==> src/rtl/mem_access_unit.sv <==
// rtl/mem_access_unit.sv - RV32I MEM-stage data-memory access unit
//
// Issues the load or store held in the EX/MEM register over a req/ready
// data-memory port, stalls the pipeline while the access is outstanding,
// and aligns and extends load data for write-back.
//
// Optional feature: MEM_MISALIGN_TRAP_EN (when defined, misaligned halfword
// and word accesses are not issued and are flagged on misalign).
//
// Ports:
//   clk, rst            core clock, asynchronous active-high reset
//   inst                instruction in the MEM stage
//   alu_out             effective byte address (low addrWidth bits used)
//   rs2_rdata           store data
//   hold                external stall; DONE is held while high
//   stall               freeze request to the PC and stage registers
//   dm_req/dm_we        memory request valid / store select
//   dm_addr             word-aligned memory address
//   dm_wstrb/dm_wdata   byte strobes / lane-replicated store data
//   dm_rdata/dm_ready   read word / request completion
//   ld_data/ld_valid    aligned, extended load result / valid in DONE
//   misalign            misaligned-access flag in DONE

module mem_access_unit #(
    parameter int addrWidth = 15
) (
    input  logic                 clk,
    input  logic                 rst,
    input  logic [31:0]          inst,
    input  logic [31:0]          alu_out,
    input  logic [31:0]          rs2_rdata,
    input  logic                 hold,
    output logic                 stall,
    output logic                 dm_req,
    output logic                 dm_we,
    output logic [addrWidth-1:0] dm_addr,
    output logic [3:0]           dm_wstrb,
    output logic [31:0]          dm_wdata,
    input  logic [31:0]          dm_rdata,
    input  logic                 dm_ready,
    output logic [31:0]          ld_data,
    output logic                 ld_valid,
    output logic                 misalign
);

    typedef enum logic [1:0] {
        IDLE   = 2'd0,
        ACCESS = 2'd1,
        DONE   = 2'd2
    } state_t;

    state_t state, state_d;

    // Decode
    logic [6:0] opcode;
    logic [2:0] funct3;
    logic [1:0] a;
    logic       is_load;
    logic       is_store;
    logic       op_valid;
    logic       mis_now;

    assign opcode = inst[6:0];
    assign funct3 = inst[14:12];
    assign a      = alu_out[1:0];

    always_comb begin
        is_load  = 1'b0;
        is_store = 1'b0;
        if (opcode == 7'b0000011) begin
            case (funct3)
                3'b000, 3'b001, 3'b010, 3'b100, 3'b101: is_load = 1'b1;
                default:                                is_load = 1'b0;
            endcase
        end
        if (opcode == 7'b0100011) begin
            case (funct3)
                3'b000, 3'b001, 3'b010: is_store = 1'b1;
                default:                is_store = 1'b0;
            endcase
        end
    end

    assign op_valid = is_load | is_store;

`ifdef MEM_MISALIGN_TRAP_EN
    // funct3[1:0] encodes the access size for every legal load/store.
    assign mis_now = ((funct3[1:0] == 2'b01) && a[0]) ||
                     ((funct3[1:0] == 2'b10) && (a != 2'b00));
`else
    assign mis_now = 1'b0;
`endif

    // Store lane placement
    logic [3:0]  st_strb;
    logic [31:0] st_wdata;

    always_comb begin
        st_strb  = 4'b1111;
        st_wdata = rs2_rdata;
        case (funct3[1:0])
            2'b00: begin
                st_strb  = 4'b0001 << a;
                st_wdata = {4{rs2_rdata[7:0]}};
            end
            2'b01: begin
                st_strb  = 4'b0011 << {a[1], 1'b0};
                st_wdata = {2{rs2_rdata[15:0]}};
            end
            default: begin
                st_strb  = 4'b1111;
                st_wdata = rs2_rdata;
            end
        endcase
    end

    // Captured op attributes used while the access is in flight
    logic [2:0] ld_f3;
    logic [1:0] ld_off;
    logic       op_load;
    logic       mis_q;

    // Load extraction from the returned word
    logic [31:0] rd_shift;
    logic [15:0] rd_half;
    logic [31:0] ld_ext;

    assign rd_shift = dm_rdata >> {ld_off, 3'b000};
    assign rd_half  = ld_off[1] ? dm_rdata[31:16] : dm_rdata[15:0];

    always_comb begin
        ld_ext = dm_rdata;
        case (ld_f3)
            3'b000:  ld_ext = {{24{rd_shift[7]}}, rd_shift[7:0]};
            3'b001:  ld_ext = {{16{rd_half[15]}}, rd_half};
            3'b100:  ld_ext = {24'h000000, rd_shift[7:0]};
            3'b101:  ld_ext = {16'h0000, rd_half};
            default: ld_ext = dm_rdata;
        endcase
    end

    // FSM state register
    always_ff @(posedge clk or posedge rst) begin
        if (rst) begin
            state <= IDLE;
        end else begin
            state <= state_d;
        end
    end

    // FSM next-state and combinational outputs
    always_comb begin
        state_d = state;
        stall   = 1'b0;
        dm_req  = 1'b0;
        case (state)
            IDLE: begin
                if (op_valid) begin
                    stall   = 1'b1;
                    state_d = mis_now ? DONE : ACCESS;
                end
            end
            ACCESS: begin
                stall  = 1'b1;
                dm_req = 1'b1;
                if (dm_ready) begin
                    state_d = DONE;
                end
            end
            DONE: begin
                if (!hold) begin
                    state_d = IDLE;
                end
            end
            default: state_d = IDLE;
        endcase
    end

    // Request registers, captured once in IDLE so they stay stable for the
    // whole ACCESS phase regardless of what the pipeline presents.
    always_ff @(posedge clk or posedge rst) begin
        if (rst) begin
            dm_addr  <= '0;
            dm_we    <= 1'b0;
            dm_wstrb <= 4'b0000;
            dm_wdata <= 32'h0;
            ld_f3    <= 3'b000;
            ld_off   <= 2'b00;
            op_load  <= 1'b0;
            mis_q    <= 1'b0;
            ld_data  <= 32'h0;
        end else begin
            if (state == IDLE && op_valid) begin
                op_load <= is_load;
                mis_q   <= mis_now;
                if (!mis_now) begin
                    dm_addr  <= {alu_out[addrWidth-1:2], 2'b00};
                    dm_we    <= is_store;
                    dm_wstrb <= is_store ? st_strb : 4'b0000;
                    dm_wdata <= is_store ? st_wdata : 32'h0;
                    ld_f3    <= funct3;
                    ld_off   <= a;
                end
            end
            if (state == ACCESS && dm_ready && op_load) begin
                ld_data <= ld_ext;
            end
        end
    end

    assign ld_valid = (state == DONE) && op_load && !mis_q;

`ifdef MEM_MISALIGN_TRAP_EN
    assign misalign = (state == DONE) && mis_q;
`else
    assign misalign = 1'b0;
`endif

    // Instruction and address bits this block does not look at
    logic unused_bits;
    assign unused_bits = ^{inst[31:15], inst[11:7], alu_out[31:addrWidth]};

endmodule

==> config.mk <==
export PLATFORM = asap7
export DESIGN_NAME = mem_access_unit
export DESIGN_NICKNAME = d
export VERILOG_FILES = /design/src/rtl/mem_access_unit.sv
export SDC_FILE = /design/constraint.sdc
export NUM_CORES = 1
export LEC_CHECK = 0
export BUFFER_PORTS_ARGS = -buffer_cell BUFx2_ASAP7_75t_R
export CORE_UTILIZATION = 46
export CORNER = BC
export CTS_CLUSTER_DIAMETER = 8
export DETAILED_ROUTE_END_ITERATION = 10
export HOLD_SLACK_MARGIN = 15.0
export PLACE_DENSITY = 0.87
export SYNTH_ARGS = -nofsm -noshare
export SYNTH_HDL_FRONTEND = slang
export SYNTH_SLANG_ARGS = --single-unit
==> constraint.sdc <==
# times in ps, capacitances in fF
create_clock -name clk -period 210 [get_ports clk]
set_input_delay 10.5 -clock clk [delete_from_list [all_inputs] [get_ports clk]]
set_output_delay 10.5 -clock clk [all_outputs]
set_load 5 [all_outputs]
==> results of run 1 <==
## path summary, 6_finish.rpt
path	start	to	slack, ps	depth (start not counted)
max in group asynchronous	rst	dm_addr[13]	164	6
worst min register to register	ld_data[14]	ld_data[14]	39	1
worst min-delay path	dm_rdata[30]	ld_data[30]	17	6
worst max-delay path	state[1]	stall	4	5
worst max register to register	state[1]	dm_wdata[28]	6	7
min in group asynchronous	rst	ld_f3[2]	18	6
## layer usage
metal	GRT usage	wire, um	up-vias
M1	-	-	2720
M2	0.2509	677	3884
M3	0.2310	1251	886
M4	0.05017	393	154
M5	0.04126	130	0
M6	0	0	0
M7	0	0	-
## flip-flops by register name, indices dropped and copies added (netlist names)
| signal | flops |
|---|---|
| ld_off | 2 |
| dm_addr | 13 |
| op_load | 1 |
| ld_f3 | 3 |
| ld_data | 32 |
| state | 2 |
| dm_wstrb | 4 |
| dm_we | 1 |
| dm_wdata | 32 |
## repair_timing
action	4_1_cts	5_1_grt
pin swaps	0	3
endpoints found under the hold margin	109	57
hold buffers	176	111
setup buffers	2	6
resized for setup	2	5
endpoints found under the setup margin	2	9
gates cloned	0	0
## power by group
group          total, mW  switching (mW)  leakage (nW)  internal [mW]
Sequential         0.708          0.0665          10.1          0.641
Clock              0.379           0.217          1.17          0.162
Combinational      0.912           0.496          53.9          0.415
## cells in the final DEF (no fill, tap or decap), types with 2 or more instances in the layout
| cell | n |
|---|---|
| AND2x2 | 24 |
| AND2x4 | 2 |
| AND3x1 | 5 |
| AND4x1 | 2 |
| AO21x1 | 52 |
| AO22x1 | 30 |
| AOI21x1 | 6 |
| AOI22x1 | 25 |
| BUFx2 | 465 |
| BUFx3 | 15 |
| BUFx4 | 9 |
| BUFx6f | 11 |
| BUFx8 | 2 |
| DFFASRHQNx1 | 90 |
| INVx1 | 97 |
| INVx2 | 4 |
| INVx3 | 2 |
| NAND2x1 | 32 |
| NOR2x1 | 2 |
| OA211x2 | 16 |
| OA21x2 | 42 |
| OA22x2 | 7 |
| OAI21x1 | 2 |
| OR2x2 | 32 |
| TIEHIx1 | 90 |
| TIELOx1 | 3 |
## cells by family (layout without fill, tap and decap cells)
family                 after synthesis  count (layout)
other                                2              93
flip-flops                          90              90
AO/OA/AOI/OAI                      184             184
AND/OR/NAND/NOR                    105             105
buffers and inverters              132             605
## tightest hold or removal path, cell delays in order
cell	delay [ps]
BUFx2	11
BUFx2	14
BUFx2	15
NAND2x1	7
BUFx2	13
AOI22x1	7
## final cells by class
type	instances	share of cell area
Tap cell	90	0.02301
Inverter	101	0.03925
Timing Repair Buffer	489	0.3215
Tie cell	93	0.03567
Clock inverter	2	0.001278
Clock buffer	13	0.01240
Multi-Input combinational cell	289	0.2677
Sequential cell	90	0.2992
## per-stage QoR
| step | cell area (sq um) | hold slack (ps) | utilization | setup slack [ps] | setup TNS, ps |
|---|---|---|---|---|---|
| after floorplan | 75.50 | 12.45 | - | 4.816 | 0 |
| after global placement | 90.32 | 27.45 | 0.5986 | 5.295 | 0 |
| after detailed placement | 90.32 | 27.74 | 0.5986 | 2.714 | 0 |
| after CTS | 105.1 | -12.50 | 0.6962 | 1.375 | 0 |
| after global routing | 114.0 | 13.84 | 0.7557 | -2.037 | -2.037 |
| final | 114.0 | 17.11 | 0.7557 | 4.419 | 0 |
==> impl_metrics.yaml, run 1 <==
drt:
  via_per_inst: 6.550
  drtAntennaViolNets: 0
  drtIter0Drc: 180
  wl_um: 2452
  drc: 0
  first_pass_iters: 4
  vias: 7644
  wl_per_cell_um: 2.101
pwr:
  p_total_mw: 1.999
  ir_worst_vdd_mv: 4.532
  leakagePower_nw: 65.09
  p_per_area_nw_per_um2: 17520
synth:
  synth_top_area_cell: "DFFASRHQNx1"
  synth-main-ff-cell: "DFFASRHQNx1"
  yosysMostFrequentCell: "INVx1"
  synth_common_cells: "INVx1 (98), DFFASRHQNx1 (90), AO21x1 (52)"
  synth_warnings: 1
  synth-simple-area-share: 0.1317
  ys_ff_latch: 90
  yosysSeqAreaShare: 0.4771
  synthXorXnorAreaFrac: 0
  synth_top_area_share: 0.4771
  synth.avg_cell_area_sq_um: 0.1394
  yosysUniqueCellTypes: 32
  async_flop_share: 1.000
  synthesis.area_sq_um: 71.52
  synth_compound_area_frac: 0.2919
  synth_comb_area_leader: "compound AO/OA/AOI/OAI gates"
  synth_cells: 513
  synth_area_leaders: "DFFASRHQNx1 (48%), AO21x1 (6.4%), INVx1 (6.0%)"
  synth_fa_ha_area_frac: 0
floorplanning:
  design.core.area_sq_um: 150.9
  fp.dieH_um: 14.47
  die-area_sq_um: 209.3
  ioPinCount: 220
  initial_utilization: 0.4739
  chipWidth_um: 14.47
  num_rows: 45
worst_setup_path:
  cpPeakStageDelay_ps: 55
  cp-end-kind: "output port"
  crit_buf_inv: 2
  slowest_stage: "DFFASRHQNx1"
  crit_chain: "AND2x4 > AND3x4 > BUFx6f > OR2x2 > BUFx6f"
  crit_required_ps: 200
  crit_type: "register to output port"
  start_kind: "register"
  crit_fanout: 10
  path_common_cell: "BUFx6f"
  arrival_ps: 195
  critical-path-top-delay-family: "simple AND/OR/NAND/NOR gates"
layout:
  drive_above_1_share: 0.5896
  multiInputGateArea_sq_um: 30.53
  area_delta_synth_final_pct: 59.47
  final_cells: 1167
  diodes: 0
  fillers: 562
  final-seq-area_sq_um: 34.12
  finalNetCount: 1205
sta:
  grt_setup_unrepaired: "true"
  setup_violations: 0
  fin_crit_ps: 205.6
  worst_slew_pin_slew_ps: 99.29
  slew_headroom: 0.6897
  fin_crit_sh: 0.9790
  finClkSkew_ps: 2.566
  slew_viol_final: 0
  final_hold_viol_count: 0
  max_freq_ghz: 4.864
outcome:
  run_status: "finished clean"
clock_network:
  cts_made_buffers: 9
  insertion_delay_ps: 48
  cts.clk_slew.worst_paths_ps: 19
  clock_path_buffers: 2
  cts_tree: "done"
  root_buffer: "BUFx4"
  clock_sinks: 90
  cts_max_level: 3
grt:
  grtUsageTotal: 0.1166
  grt_max_degree: 41
  grt_pass1_wl_um: 3142
  grt_overflow_total: 0
  grt_pass1_vias: 6483
job:
  drv_cap: 0
placement:
  dp.cells: 857
  numPortBuffers: 177
  place_congestion: 0.5896
  post-dp-hpwl_um: 1277
min_path:
  hold_path.class: "primary input to register"
(Power assumes the default switching activity.)
==> run 2, diff against run 1 <==
--- a/config.mk
+++ b/config.mk
@@ -11,7 +11,7 @@
 export CTS_CLUSTER_DIAMETER = 8
 export DETAILED_ROUTE_END_ITERATION = 10
 export HOLD_SLACK_MARGIN = 15.0
-export PLACE_DENSITY = 0.87
+export PLACE_DENSITY_LB_ADDON = 0.1
 export SYNTH_ARGS = -nofsm -noshare
 export SYNTH_HDL_FRONTEND = slang
 export SYNTH_SLANG_ARGS = --single-unit
==> run 2 against run 1 <==
Effect of this change: sequential power decreased by 0.8%; clock power increased by 20%; flip-flop and latch count unchanged; combinational power decreased by 2%; largest cell class unchanged.
==> impl_metrics.yaml, run 2 (synthesis results as in run 1) <==
drt:
  drtAntennaViolNets: 0
  drc: 0
  wl_per_cell_um: 1.761
  drtIter0Drc: 183
  wl_um: 2046
  vias: 7074
  first_pass_iters: 4
  via_per_inst: 6.088
worst_setup_path:
  crit_type: "register to register"
  critical-path-top-delay-family: "buffers and inverters"
  slowest_stage: "DFFASRHQNx1"
  arrival_ps: 241
  crit_cells: 7
  reg2reg_depth: 7
  crit_chain: "BUFx3 > INVx1 > OR4x1 > BUFx6f > AOI221x1 > BUFx2 > AOI22x1"
  cpPeakStageDelay_ps: 53
  crit_buf_inv: 4
  crit_required_ps: 244
  cp-end-kind: "register"
  crit_fanout: 15
  start_kind: "register"
placement:
  post-dp-hpwl_um: 1345
  numPortBuffers: 177
  place_congestion: 0.5824
  pre_cts_ws_ps: 4.238
  dp.cells: 861
floorplanning:
  design.core.area_sq_um: 150.9
  fp.dieH_um: 14.47
  die-area_sq_um: 209.3
  ioPinCount: 220
  initial_utilization: 0.4739
  num_rows: 45
  chipWidth_um: 14.47
grt:
  grt_max_degree: 32
  grt_overflow_total: 0
  grtUsageTotal: 0.1130
  grt_pass1_wl_um: 3051
  grt_pass1_vias: 6426
layout:
  diodes: 0
  area_delta_synth_final_pct: 59.06
  top_regs: "dm_wdata (32), ld_data (32), dm_addr (13)"
  final_common_cell: "BUFx2"
  final_cells: 1162
  drive_above_1_share: 0.5877
  mostFrequentLayoutCells: "BUFx2 (457), INVx1 (97), DFFASRHQNx1 (90), TIEHIx1 (90), AO21x1 (52)"
  finalNetCount: 1199
sta:
  final_hold_viol_count: 0
  fin_crit_sh: 0.9828
  slew_headroom: 0.6315
  fin_ws_ps: 3.604
  max_freq_ghz: 4.845
  finClkSkew_ps: 2.562
  setup_violations: 0
  worst_slew_pin_slew_ps: 117.9
  grt_setup_unrepaired: "true"
  slew_viol_final: 0
  hold_slack_ps: 16.53
  fin_crit_ps: 206.4
clock_network:
  root_buffer: "BUFx4"
  cts_made_buffers: 9
  insertion_delay_ps: 48
  cts.clk_slew.worst_paths_ps: 20
  cts_tree: "done"
  clock_sinks: 90
  clock_path_buffers: 2
  cts_max_level: 3
min_path:
  hold_path.class: "primary input to register"
  holdPathStages: 5
pwr:
  ir_worst_vdd_mv: 5.453
  leakagePower_nw: 64.65
  p_per_area_nw_per_um2: 18060
outcome:
  run_status: "finished clean"
job:
  drv_cap: 0
run 2: stage by stage:
| step | power, mW | cell area, sq um | setup TNS [ps] | utilization |
|---|---|---|---|---|
| 2_1_floorplan | 1.263 | 75.50 | 0 | - |
| 3_3_place_gp | 1.470 | 90.50 | 0 | 0.5997 |
| 3_5_place_dp | 1.476 | 90.50 | 0 | 0.5997 |
| 4_1_cts | 2.005 | 105.5 | 0 | 0.6989 |
| 5_1_grt | 2.116 | 113.8 | -1.436 | 0.7538 |
| 6_report | 2.054 | 113.8 | 0 | 0.7538 |
run 2: what timing repair did:
action | in CTS | in global routing
setup buffers | 1 | 5
gates resized for setup | 1 | 2
hold buffers | 176 | 103
endpoints found under the setup margin | 1 | 17
pin swaps | 0 | 1
endpoints found under the hold margin | 117 | 53
run 2: per-layer routing:
layer | global-route usage | routed length, um | vias up
M7 | 0 | 0 | -
M6 | 0 | 0 | 0
M5 | 0.04460 | 114 | 0
M4 | 0.03810 | 249 | 110
M3 | 0.2317 | 1024 | 540
M2 | 0.2394 | 658 | 3715
M1 | - | - | 2709
run 2: final timing paths:
| check | from | endpoint | slack, ps |
|---|---|---|---|
| min in group asynchronous | rst | ld_data[17] | 18 |
| max in group asynchronous | rst | dm_wdata[14] | 142 |
| worst max register to register | state[1] | ld_data[7] | 4 |
| worst max-delay path | state[1] | ld_data[7] | 4 |
| worst min register to register | ld_data[17] | ld_data[17] | 39 |
| worst min-delay path | rs2_rdata[2] | dm_wdata[2] | 17 |
run 2: where the power goes:
part / switching (mW) / internal, mW / leakage, nW
sequential: 0.0614 / 0.641 / 10.1
clock: 0.223 / 0.232 / 1.70
combinational: 0.481 / 0.416 / 52.9
total: 0.765 / 1.29 / 64.6
run 2: layout make-up:
class | count | area, sq um
Clock inverter | 2 | 0.1750
Multi-Input combinational cell | 289 | 30.47
Inverter | 101 | 4.476
Fill cell | 777 | 37.15
Tap cell | 90 | 2.624
Sequential cell | 90 | 34.12
Tie cell | 93 | 4.068
Clock buffer | 14 | 1.866
Timing Repair Buffer | 483 | 35.95
run 2: worst register-to-register path: stages, from the launching register on:
cell	delay, ps
DFFASRHQNx1	53
BUFx3	20
INVx1	10
OR4x1	33
BUFx6f	30
AOI221x1	17
BUFx2	20
AOI22x1	10
